--- config.mk ---
export PLATFORM = asap7
export DESIGN_NAME = frame_sync_stream_mux_flat
export DESIGN_NICKNAME = d
export VERILOG_FILES = /design/src/rtl/frame_sync_stream_mux_pkg.sv /design/src/rtl/frame_sync_stream_mux_if.sv /design/src/rtl/axis_skid_buffer.sv /design/src/rtl/frame_sync_stream_mux.sv /design/src/flat_wrapper.sv
export SDC_FILE = /design/constraint.sdc
export NUM_CORES = 1
export LEC_CHECK = 0
export BUFFER_PORTS_ARGS = -buffer_cell BUFx2_ASAP7_75t_R
export CAP_MARGIN = 10
export CORE_UTILIZATION = 45
export CORNER = BC
export CTS_CLUSTER_SIZE = 8
export DETAILED_ROUTE_END_ITERATION = 12
export PLACE_DENSITY = 0.79
export SETUP_SLACK_MARGIN = 2.0
export SLEW_MARGIN = 30
export SYNTH_ARGS = -nofsm -noshare
export SYNTH_HDL_FRONTEND = slang
export SYNTH_HIERARCHICAL = 1
export SYNTH_MINIMUM_KEEP_SIZE = 0
export SYNTH_SLANG_ARGS = --single-unit
--- constraint.sdc ---
# times in ps, capacitances in fF
create_clock -name clk -period 310 [get_ports clk]
set_input_delay 31 -clock clk [delete_from_list [all_inputs] [get_ports clk]]
set_output_delay 31 -clock clk [all_outputs]
set_load 2 [all_outputs]
--- src/rtl/frame_sync_stream_mux_pkg.sv ---
// Shared types and constants for the frame-synchronous stream mux.
package frame_sync_stream_mux_pkg;

  localparam int unsigned NUM_IN      = 3;
  localparam logic [1:0]  SEL_INVALID = 2'd3;

  typedef enum logic {
    WAIT_SOF = 1'b0,
    PASS     = 1'b1
  } state_t;

endpackage

--- src/rtl/frame_sync_stream_mux_if.sv ---
// Pixel stream bundle with frame markers; LANES streams packed side by side.
interface frame_sync_stream_mux_if #(
  parameter int unsigned DATA_W = 24,
  parameter int unsigned LANES  = 1
);

  logic [LANES*DATA_W-1:0] data;
  logic [LANES-1:0]        valid;
  logic [LANES-1:0]        ready;
  logic [LANES-1:0]        sof;
  logic [LANES-1:0]        eof;

  modport master (output data, output valid, output sof, output eof, input ready);
  modport slave  (input data, input valid, input sof, input eof, output ready);

endinterface

--- src/rtl/axis_skid_buffer.sv ---
// Two-entry skid buffer: registered output, registered input ready, 1-cycle latency.
module axis_skid_buffer #(
  parameter int unsigned WIDTH = 26
) (
  input  logic             clk,
  input  logic             reset,
  input  logic             i_valid,
  input  logic [WIDTH-1:0] i_data,
  output logic             o_ready,
  output logic             o_valid,
  output logic [WIDTH-1:0] o_data,
  input  logic             i_ready
);

  logic             r_out_valid;
  logic             r_skid_valid;
  logic [WIDTH-1:0] r_out_data;
  logic [WIDTH-1:0] r_skid_data;
  logic             w_in_fire;
  logic             w_out_free;

  assign o_ready    = !r_skid_valid;
  assign o_valid    = r_out_valid;
  assign o_data     = r_out_data;
  assign w_in_fire  = i_valid && !r_skid_valid;
  assign w_out_free = !r_out_valid || i_ready;

  // Skid entry only fills when a beat arrives while the output is stalled.
  always_ff @(posedge clk) begin
    if (reset) begin
      r_out_valid  <= 1'b0;
      r_skid_valid <= 1'b0;
    end else if (w_out_free) begin
      if (r_skid_valid) begin
        r_out_valid  <= 1'b1;
        r_skid_valid <= 1'b0;
      end else begin
        r_out_valid  <= w_in_fire;
      end
    end else if (w_in_fire) begin
      r_skid_valid <= 1'b1;
    end
  end

  always_ff @(posedge clk) begin
    if (w_out_free) begin
      if (r_skid_valid) begin
        r_out_data <= r_skid_data;
      end else if (w_in_fire) begin
        r_out_data <= i_data;
      end
    end else if (w_in_fire) begin
      r_skid_data <= i_data;
    end
  end

endmodule

--- src/rtl/frame_sync_stream_mux.sv ---
// Frame-aligned 3:1 stream mux; input switches only take effect at a start of frame.
// Optional frame counter output enabled by FRAME_SYNC_STREAM_MUX_FRAME_CNT_EN.
module frame_sync_stream_mux
  import frame_sync_stream_mux_pkg::*;
#(
  parameter int unsigned DATA_W = 24,
  parameter int unsigned NUM_IN = frame_sync_stream_mux_pkg::NUM_IN
) (
  input  logic                    clk,
  input  logic                    reset,
  input  logic [1:0]              sel,
  frame_sync_stream_mux_if.slave  s,
  frame_sync_stream_mux_if.master m,
  output logic [1:0]              active_sel
`ifdef FRAME_SYNC_STREAM_MUX_FRAME_CNT_EN
  ,
  output logic [15:0]             frame_cnt
`endif
);

  localparam int unsigned SKID_W = DATA_W + 2;

  state_t              r_state;
  state_t              w_state_nxt;
  logic [1:0]          r_active_sel;
  logic [1:0]          w_active_sel_nxt;
  logic                w_fwd;
  logic                w_sel_ready;
  logic [DATA_W-1:0]   w_sel_data;
  logic                w_sel_valid;
  logic                w_sel_sof;
  logic                w_sel_eof;
  logic                w_skid_in_valid;
  logic                w_skid_in_ready;
  logic                w_skid_out_valid;
  logic [SKID_W-1:0]   w_skid_out_data;

  assign w_sel_data  = s.data[32'(r_active_sel)*DATA_W +: DATA_W];
  assign w_sel_valid = s.valid[r_active_sel];
  assign w_sel_sof   = s.sof[r_active_sel];
  assign w_sel_eof   = s.eof[r_active_sel];

  // Next state; the SOF beat that opens a frame also freezes active_sel.
  always_comb begin
    w_state_nxt      = r_state;
    w_active_sel_nxt = r_active_sel;
    w_fwd            = 1'b0;
    w_sel_ready      = 1'b1;
    case (r_state)
      WAIT_SOF: begin
        w_fwd = w_sel_sof;
        if (w_sel_sof) begin
          w_sel_ready = w_skid_in_ready;
        end
        if (w_sel_valid && w_sel_sof && w_skid_in_ready && !w_sel_eof) begin
          w_state_nxt = PASS;
        end else if (sel != SEL_INVALID) begin
          w_active_sel_nxt = sel;
        end
      end
      PASS: begin
        w_fwd       = 1'b1;
        w_sel_ready = w_skid_in_ready;
        if (w_sel_valid && w_skid_in_ready && w_sel_eof) begin
          w_state_nxt = WAIT_SOF;
        end
      end
      default: w_state_nxt = WAIT_SOF;
    endcase
  end

  always_ff @(posedge clk) begin
    if (reset) begin
      r_state      <= WAIT_SOF;
      r_active_sel <= 2'd0;
    end else begin
      r_state      <= w_state_nxt;
      r_active_sel <= w_active_sel_nxt;
    end
  end

  // Unselected inputs are always drained; nothing is accepted while in reset.
  always_comb begin
    s.ready = '0;
    for (int unsigned i = 0; i < NUM_IN; i++) begin
      s.ready[i] = !reset && ((2'(i) == r_active_sel) ? w_sel_ready : 1'b1);
    end
  end

  assign w_skid_in_valid = w_sel_valid && w_fwd && !reset;

  axis_skid_buffer #(
    .WIDTH (SKID_W)
  ) u_skid (
    .clk     (clk),
    .reset   (reset),
    .i_valid (w_skid_in_valid),
    .i_data  ({w_sel_data, w_sel_sof, w_sel_eof}),
    .o_ready (w_skid_in_ready),
    .o_valid (w_skid_out_valid),
    .o_data  (w_skid_out_data),
    .i_ready (m.ready)
  );

  assign m.valid    = w_skid_out_valid;
  assign m.data     = w_skid_out_data[SKID_W-1:2];
  assign m.sof      = w_skid_out_data[1];
  assign m.eof      = w_skid_out_data[0];
  assign active_sel = r_active_sel;

`ifdef FRAME_SYNC_STREAM_MUX_FRAME_CNT_EN
  logic [15:0] r_frame_cnt;

  always_ff @(posedge clk) begin
    if (reset) begin
      r_frame_cnt <= 16'd0;
    end else if (w_skid_out_valid && m.ready && w_skid_out_data[0]) begin
      r_frame_cnt <= r_frame_cnt + 16'd1;
    end
  end

  assign frame_cnt = r_frame_cnt;
`endif

endmodule

--- src/flat_wrapper.sv ---
// flat-port wrapper written by rule: the top's interface ports become plain ports
module frame_sync_stream_mux_flat import frame_sync_stream_mux_pkg::*;
#(
  parameter int unsigned DATA_W = 24,
  parameter int unsigned NUM_IN = frame_sync_stream_mux_pkg::NUM_IN
)
  (clk, reset, sel, active_sel, s_data, s_valid, s_sof, s_eof, s_ready, m_data, m_valid, m_sof, m_eof, m_ready);
  frame_sync_stream_mux_if #(.DATA_W(DATA_W), .LANES(3)) s_i ();
  frame_sync_stream_mux_if #(.DATA_W(DATA_W), .LANES(1)) m_i ();
  input  logic clk;
  input  logic reset;
  input  logic [1:0] sel;
  output logic [1:0] active_sel;
  input wire logic [$bits(s_i.data)-1:0] s_data;
  input wire logic [$bits(s_i.valid)-1:0] s_valid;
  input wire logic [$bits(s_i.sof)-1:0] s_sof;
  input wire logic [$bits(s_i.eof)-1:0] s_eof;
  output wire logic [$bits(s_i.ready)-1:0] s_ready;
  output wire logic [$bits(m_i.data)-1:0] m_data;
  output wire logic [$bits(m_i.valid)-1:0] m_valid;
  output wire logic [$bits(m_i.sof)-1:0] m_sof;
  output wire logic [$bits(m_i.eof)-1:0] m_eof;
  input wire logic [$bits(m_i.ready)-1:0] m_ready;
  assign s_i.data = s_data;
  assign s_i.valid = s_valid;
  assign s_i.sof = s_sof;
  assign s_i.eof = s_eof;
  assign s_ready = s_i.ready;
  assign m_data = m_i.data;
  assign m_valid = m_i.valid;
  assign m_sof = m_i.sof;
  assign m_eof = m_i.eof;
  assign m_i.ready = m_ready;
  frame_sync_stream_mux #(.DATA_W(DATA_W), .NUM_IN(NUM_IN)) u_core (.clk(clk), .reset(reset), .sel(sel), .s(s_i), .m(m_i), .active_sel(active_sel));
endmodule
Word-level counts from Yosys, hierarchy flattened --
Cells that the tools add are included.
Cells by class: multipliers 1, muxes and demuxes 18, reduce and logical (&&, ||, !) cells 22, magnitude comparators 1, eq/ne operators 3, shift-type cells 1, bitwise gates (word level) 3
Operators by type and width (number):
- $shiftx 72x8->24 | 1
- $mux 26 | 2
- $logic_and 1x1->1 | 11
- $mux 1 | 10
- $bmux 1 s2 | 3
- $pmux 1 s2 | 3
- $logic_not 1->1 | 4
- $mul 2x2->4 const B | 1
- $reduce_and 2->1 | 2
- $lt 2x3->1 const B | 1
- $not 1->1 | 3
- $reduce_and 3->1 | 1
- $eq 1x2->1 const A | 1
- $eq 2x2->1 const A | 1
- $logic_not 2->1 | 1
- $ne 2x2->1 const B | 1
- $reduce_bool 2->1 | 1
- $reduce_or 2->1 | 1
- $logic_or 1x1->1 | 1
Storage, ports and cells: output and inout port bits 32, register bits after elaboration 57, word-level logic and storage cells 55, bits of input ports 86

Depth between registers and ports, before layout --
Gate-level depths: netlist of the first run.
word-level depth 8, depth in mapped cells 12, mapped depth without buffers 9

By module --
Netlist of the first run, hierarchy kept.
By module, submodules not included:
- axis_skid_buffer | cells each 264, instances 1, area an instance 34.788 sq um, sequential area each 15.746 sq um
- frame_sync_stream_mux | cells each 125, instances 1, area an instance 13.443 sq um, sequential area each 0.875 sq um

Worst setup path after synthesis of the first run --
No wires, ideal clock.
kind register -> register, from register u_core.r_active_sel[1], in the netlist u_core/active_sel[1], to register u_core.u_skid.r_out_data[0], in the netlist u_core/u_skid/o_data[0], arrival time 226.1 ps, buffers on the path 3, cell stages (with the launch flop) 13, setup slack 68.8 ps, clock period less this slack 241.2 ps, library setup time 15.0 ps, data required time 295.0 ps, path through DFFHQNx1 BUFx6f AND2x4 AO21x1 AOI22x1 NAND2x1 AND4x1 INVx1 AO21x1 BUFx6f BUFx12f NAND2x1 OA21x2
Between the ends: word-level cells in the longest chain between the ends 8, elaborated cells on any way between the ends 14, those cells by class 9 x mux; 5 x reduce/logical
RTL lines:
- start: declaration | line frame_sync_stream_mux.sv:25 | logic [1:0] r_active_sel;
- start signal: assignment | line frame_sync_stream_mux.sv:78 | r_active_sel <= w_active_sel_nxt;
- $bmux 1 s2 | line frame_sync_stream_mux.sv:40 | assign w_sel_sof = s.sof[r_active_sel];
- $mux 1 (implied by the code) | line frame_sync_stream_mux.sv:40
- $pmux 1 s2 | line frame_sync_stream_mux.sv:49 | case (r_state)
- $logic_and 1x1->1 * (2 in series) | line frame_sync_stream_mux.sv:90 | assign w_skid_in_valid = w_sel_valid && w_fwd && !reset;
- named net u_core.w_skid_in_valid | line frame_sync_stream_mux.sv:33 | logic w_skid_in_valid;
- $logic_and 1x1->1 * | line axis_skid_buffer.sv:25 | assign w_in_fire = i_valid && !r_skid_valid;
- $reduce_bool 2->1 (no source line) *
- $reduce_and 2->1 (no source line) *
- end signal: assignment | line axis_skid_buffer.sv:48 | r_out_data <= r_skid_data;
- end signal: assignment | line axis_skid_buffer.sv:50 | r_out_data <= i_data;
- end: declaration | line axis_skid_buffer.sv:17 | logic [WIDTH-1:0] r_out_data;
The timed path passes the listed nets; every way through them passes the cells marked *. The select of a mux whose other input is x is not followed. A chain may end at the register's enable or synchronous reset.

Final worst setup path of the first run --
from register u_core.r_active_sel[1], in the netlist u_core/active_sel[1], to register u_core.u_skid.r_skid_data[17]
Between the ends: word-level cells in the longest chain between the ends 7, elaborated cells on any way between the ends 11, those cells by class 1 x mul; 1 x shift; 5 x mux; 4 x reduce/logical
RTL lines:
- $bmux 1 s2 | line frame_sync_stream_mux.sv:40
- $mux 1 (implied by the code) | line frame_sync_stream_mux.sv:40
- $pmux 1 s2 | line frame_sync_stream_mux.sv:49
- $logic_and 1x1->1 * (2 in series) | line frame_sync_stream_mux.sv:90
- named net u_core.w_skid_in_valid | line frame_sync_stream_mux.sv:33
- $logic_and 1x1->1 * | line axis_skid_buffer.sv:25
- $reduce_and 2->1 (no source line) *
- end signal: assignment | line axis_skid_buffer.sv:53 | r_skid_data <= i_data;
- end: declaration | line axis_skid_buffer.sv:18 | logic [WIDTH-1:0] r_skid_data;
Marked as above.

==> results of run 1 <==
-- Yosys cell counts, types with 2 or more instances --
cell type	number	area [µm²]
BUFx12f	6	1.575
NAND2x1	29	2.537
AND2x2	28	2.449
AO21x2	24	2.449
BUFx2	15	1.094
AND2x4	2	0.2916
AO21x1	57	4.986
DFFHQNx1	57	16.62
INVx1	34	1.487
BUFx3	7	0.6124
OA221x2	2	0.4666
NOR2x1	54	4.724
AOI21x1	4	0.4666
BUFx6f	4	0.5832
OA21x2	29	2.960
AO22x1	25	3.281
AND3x1	2	0.1750
-- worst max-delay path: stages, from the launching register on --
cell and delay (ps):
DFFHQNx1 51, INVx1 18, BUFx3 27, AO211x2 31, AND4x1 26, AND3x1 46, BUFx6f 30, NOR2x1 10
AO21x2 18
-- repair_timing --
| item | in CTS | in global routing |
|---|---|---|
| resized for setup | 0 | 0 |
| hold buffers | 0 | 2 |
| hold endpoints to repair | 0 | 2 |
-- final timing paths --
kind / slack [ps] / startpoint / to / depth (start not counted)
setup / recovery: 44 / u_core/active_sel[1] / u_core/u_skid/r_skid_data[17] / 8
hold / removal: 14 / reset / u_core/r_state / 3
hold reg to reg: 45 / u_core/u_skid/o_data[6] / u_core/u_skid/o_data[6] / 2
setup reg to reg: 44 / u_core/active_sel[1] / u_core/u_skid/r_skid_data[17] / 8
-- routing by layer --
metal | global-route usage, % | vias up | part of all wire, %
M7 | 0 | - | 0
M6 | 0 | 0 | 0
M5 | 3.914 | 0 | 7.9
M4 | 3.624 | 75 | 12
M3 | 12.83 | 228 | 40
M2 | 17.01 | 1764 | 40
M1 | - | 1504 | -
-- layout make-up --
class / count / area [µm²]
Clock buffer: 14 / 1.108
Fill cell: 601 / 48.29
Sequential cell: 57 / 16.62
Tap cell: 76 / 2.216
Inverter: 35 / 1.560
Multi-Input combinational cell: 265 / 26.19
Clock inverter: 2 / 0.1458
Timing Repair Buffer: 128 / 9.696
-- power breakdown --
group	switching (mW)	total, mW	internal (mW)	leakage, nW
sequential	0.106	0.626	0.520	8.21
combinational	0.234	0.572	0.338	24.1
clock	0.0991	0.168	0.0692	0.794
-- flip-flops by register name, indices dropped and copies added, names as in the netlist --
signal and flops:
u_core/u_skid/o_data 26, u_core/u_skid/o_valid 1, u_core/r_state 1, u_core/active_sel 2, u_core/u_skid/r_skid_data 26, u_core/u_skid/r_skid_valid 1
-- cell families (layout without fill, tap and decap cells) --
group	count (synthesis)	in the layout	synth area share (%)
flops	57	57	34.46
compound gates	146	146	32.13
simple gates	119	119	22.16
buf+inv	67	179	11.25
==> results.py, run 1 <==
metrics = {
    "yosys": {
        "synthFlopType": "DFFHQNx1",
        "syn_avg_cell_area_um2": 0.1240,
        "synth_cell_type_count": 27,
        "ys_ff_latch": 57,
        "synthesis.area_um2": 48.23,
        "async_flop_share_pct": 0,
        "synth_warnings": 34,
        "synth_nets": 475,
        "ys_seq_area_share_pct": 34.46,
        "synth_cells": 389,
    },
    "clock_tree": {
        "ctsLongestPathBuffers": 2,
        "cts_tree": "built",
        "clkSinkCount": 57,
        "post-cts-setup-buffer-count": 0,
        "clk_latency_ps": 43,
        "cts_made_buffers": 9,
        "h-tree-depth": 3,
        "cts_root_buffer": "BUFx2",
        "path_clk_slew_ps": 20,
    },
    "detailed_routing": {
        "dr_wl_m3_um": 370,
        "drt_wl_total_um": 922,
        "firstDrtPassIters": 2,
        "wl_m2_um": 368,
        "drtIter0Drc": 83,
        "avgViaCountPerCell": 6.189,
        "drtAntennaViolNets": 0,
        "wl_per_cell_um": 1.598,
        "vias": 3571,
        "dr_wl_m4_um": 110,
        "drc": 0,
    },
    "sta": {
        "period_share_pct": 85.76,
        "fmax_ghz": 3.761,
        "setup_tns_ps": 0,
        "hold_viol": 0,
        "max_slew_margin_pct": 76.97,
        "setup_viol": 0,
        "slew_viol_final": 0,
        "fin_ws_ps": 44.14,
        "min_period_ps": 265.9,
        "grt_setup_unrepaired": "no",
        "fin_hold_ws_ps": 14.11,
        "worst_pin_slew_ps": 73.69,
        "fin_skew_ps": 2.984,
    },
    "critical_path": {
        "endpoint_kind": "flop",
        "crit_path_start_kind": "flop",
        "critPathMaxFanout": 24,
        "worstSetupPathType": "flop to flop",
        "cp_data_required_time_ps": 351,
        "arrival_ps": 307,
    },
    "die": {
        "die-area_um2": 152.6,
        "die_h_um": 12.35,
        "start_util_pct": 45.58,
        "core_area_um2": 105.8,
        "die_width_um": 12.35,
        "ios": 118,
        "std_cell_rows": 38,
    },
    "global_routing": {
        "grt_start_max_net_pins": 59,
        "grt_pass1_wl_um": 1520,
        "grt_pass1_vias": 3602,
        "grt_overflow": 0,
        "grtUsageTotal_pct": 7.516,
    },
    "run": {
        "timing.max_cap.violations": 0,
    },
    "layout": {
        "fin_nets": 582,
        "mostFrequentLayoutCell": "BUFx2",
        "drive_gt1_share_pct": 46.51,
        "n_antenna_cell": 0,
        "mostFrequentLayoutCells": "BUFx2, AO21x1, DFFHQNx1",
        "fin_area_um2": 57.53,
        "instances_no_fill": 577,
        "area_growth_syn_to_layout_pct": 19.29,
        "finish.utilization_pct": 54.37,
    },
    "placement": {
        "dp_hpwl_um": 746.7,
        "place_ws_ps": 45.11,
        "dpl_cell_area_um2": 56.13,
        "gp_congestion": 0.5354,
        "placed_cells": 559,
        "io_buffers": 117,
    },
    "run_status": {
        "status": "finished clean",
    },
    "power_and_ir_drop": {
        "vdd_drop_max_mv": 6.751,
        "total_power_mw": 1.366,
        "power-per-cell-area_nw_per_um2": 23740,
        "p_leak_nw": 33.13,
    },
    "min_path": {
        "hp-class": "input port to flop",
    },
}
Note: power is estimated with default switching activity, not from simulation.
==> run 2, diff against run 1 <==
- RECOVER_POWER: default -> 100
==> results.py, run 2 (synthesized netlist as in run 1, its figures left out) <==
metrics = {
    "sta": {
        "slew_viol_final": 0,
        "fin_ws_ps": 35.53,
        "fin_hold_ws_ps": 14.04,
        "min_period_ps": 274.5,
        "setup_tns_ps": 0,
        "setup_viol": 0,
        "hold_viol": 0,
        "max_slew_margin_pct": 76.97,
        "fmax_ghz": 3.643,
        "fin_skew_ps": 2.984,
        "grt_setup_unrepaired": "no",
        "period_share_pct": 88.54,
        "worst_pin_slew_ps": 73.70,
    },
    "layout": {
        "fin_nets": 582,
        "n_antenna_cell": 0,
        "instances_no_fill": 577,
        "n_fill_cell": 603,
        "area_growth_syn_to_layout_pct": 19.16,
        "mostFrequentLayoutCells": "BUFx2, AO21x1, DFFHQNx1",
        "drive_gt1_share_pct": 46.31,
        "mostFrequentLayoutCell": "BUFx2",
    },
    "clock_tree": {
        "clkSinkCount": 57,
        "ctsLongestPathBuffers": 2,
        "cts_root_buffer": "BUFx2",
        "h-tree-depth": 3,
        "path_clk_slew_ps": 20,
        "cts_tree": "built",
        "ctsResizeCount": 0,
        "cts_made_buffers": 9,
        "hold_buffers": 0,
        "post-cts-setup-buffer-count": 0,
        "clk_latency_ps": 43,
    },
    "detailed_routing": {
        "drt_wl_total_um": 923,
        "wl_per_cell_um": 1.600,
        "firstDrtPassIters": 2,
        "avgViaCountPerCell": 6.192,
        "wl_m2_um": 369,
        "dr_wl_m3_um": 371,
        "drc": 0,
        "vias": 3573,
        "drtAntennaViolNets": 0,
        "drtIter0Drc": 83,
        "dr_wl_m4_um": 109,
        "dr.max_layer_used": "M5",
    },
    "run": {
        "timing.max_cap.violations": 0,
    },
    "die": {
        "die_h_um": 12.35,
        "start_util_pct": 45.58,
        "die_width_um": 12.35,
        "die-area_um2": 152.6,
        "std_cell_rows": 38,
        "ios": 118,
        "core_area_um2": 105.8,
    },
    "global_routing": {
        "grt_start_max_net_pins": 59,
        "grt_overflow": 0,
        "grtUsageTotal_pct": 7.516,
        "grt_pass1_wl_um": 1520,
        "grt_pass1_vias": 3602,
    },
    "placement": {
        "gp_congestion": 0.5354,
        "placed_cells": 559,
        "dp_hpwl_um": 746.7,
        "io_buffers": 117,
        "place_ws_ps": 45.11,
    },
    "critical_path": {
        "crit_path_start_kind": "flop",
        "arrival_ps": 316,
        "critPathMaxFanout": 24,
        "endpoint_kind": "flop",
        "cp_data_required_time_ps": 351,
        "r2r_cells": 8,
        "worstSetupPathType": "flop to flop",
    },
    "power_and_ir_drop": {
        "vdd_drop_max_mv": 6.751,
        "p_leak_nw": 33.05,
        "power-per-cell-area_nw_per_um2": 23750,
    },
    "min_path": {
        "hp-class": "input port to flop",
        "holdPathStages": 3,
    },
    "run_status": {
        "status": "finished clean",
    },
}
-- run 2: cell types whose count changed in the layout (fill, tap and decap cells not counted) --
cell,previous run,this run
INVx3,3,2
BUFx2,131,133
BUFx3,5,3
INVx1,34,35
-- run 2: through the flow --
step                      area [µm²]  utilization, %  power (mW)
after floorplan                48.23               -       1.097
after global placement         56.13           53.04       1.208
after detailed placement       56.13           53.04       1.214
after CTS                      57.39           54.23       1.375
after global routing           57.47           54.31       1.417
final                          57.47           54.31       1.365
-- run 2: metal layers --
metal	GRT usage, %	up-vias
M7	0	-
M6	0	0
M2	17.01	1771
M1	-	1504
M4	3.624	75
M5	3.914	0
M3	12.83	223
-- run 2: critical path, cell delays in order, from the launching register on --
cell and delay [ps]:
DFFHQNx1 51, INVx1 17, BUFx2 33, AO211x2 34, AND4x1 26, AND3x1 46
BUFx6f 30, NOR2x1 10, AO21x2 18
-- run 2: path summary, 6_finish.rpt --
check                     startpoint                       endpoint  slack [ps]
min                            reset                 u_core/r_state          14
min reg2reg  u_core/u_skid/o_data[6]        u_core/u_skid/o_data[6]          45
max reg2reg     u_core/active_sel[1]  u_core/u_skid/r_skid_data[17]          36
max             u_core/active_sel[1]  u_core/u_skid/r_skid_data[17]          36
-- run 2: cell type report --
class	count	area (µm²)	area share (%)
clock buffers	14	1.108	1.928
clock inverters	2	0.1458	0.2537
inverters	35	1.531	2.664
multi-input cells	265	26.19	45.56
flip-flops and latches	57	16.62	28.92
well taps	76	2.216	3.856
repair buffers	128	9.667	16.82
-- run 2: power breakdown --
group,internal [mW],switching [mW],total (mW)
sequential,0.520,0.106,0.626
combinational,0.337,0.234,0.571
clock,0.0692,0.0991,0.168
total,0.926,0.439,1.36
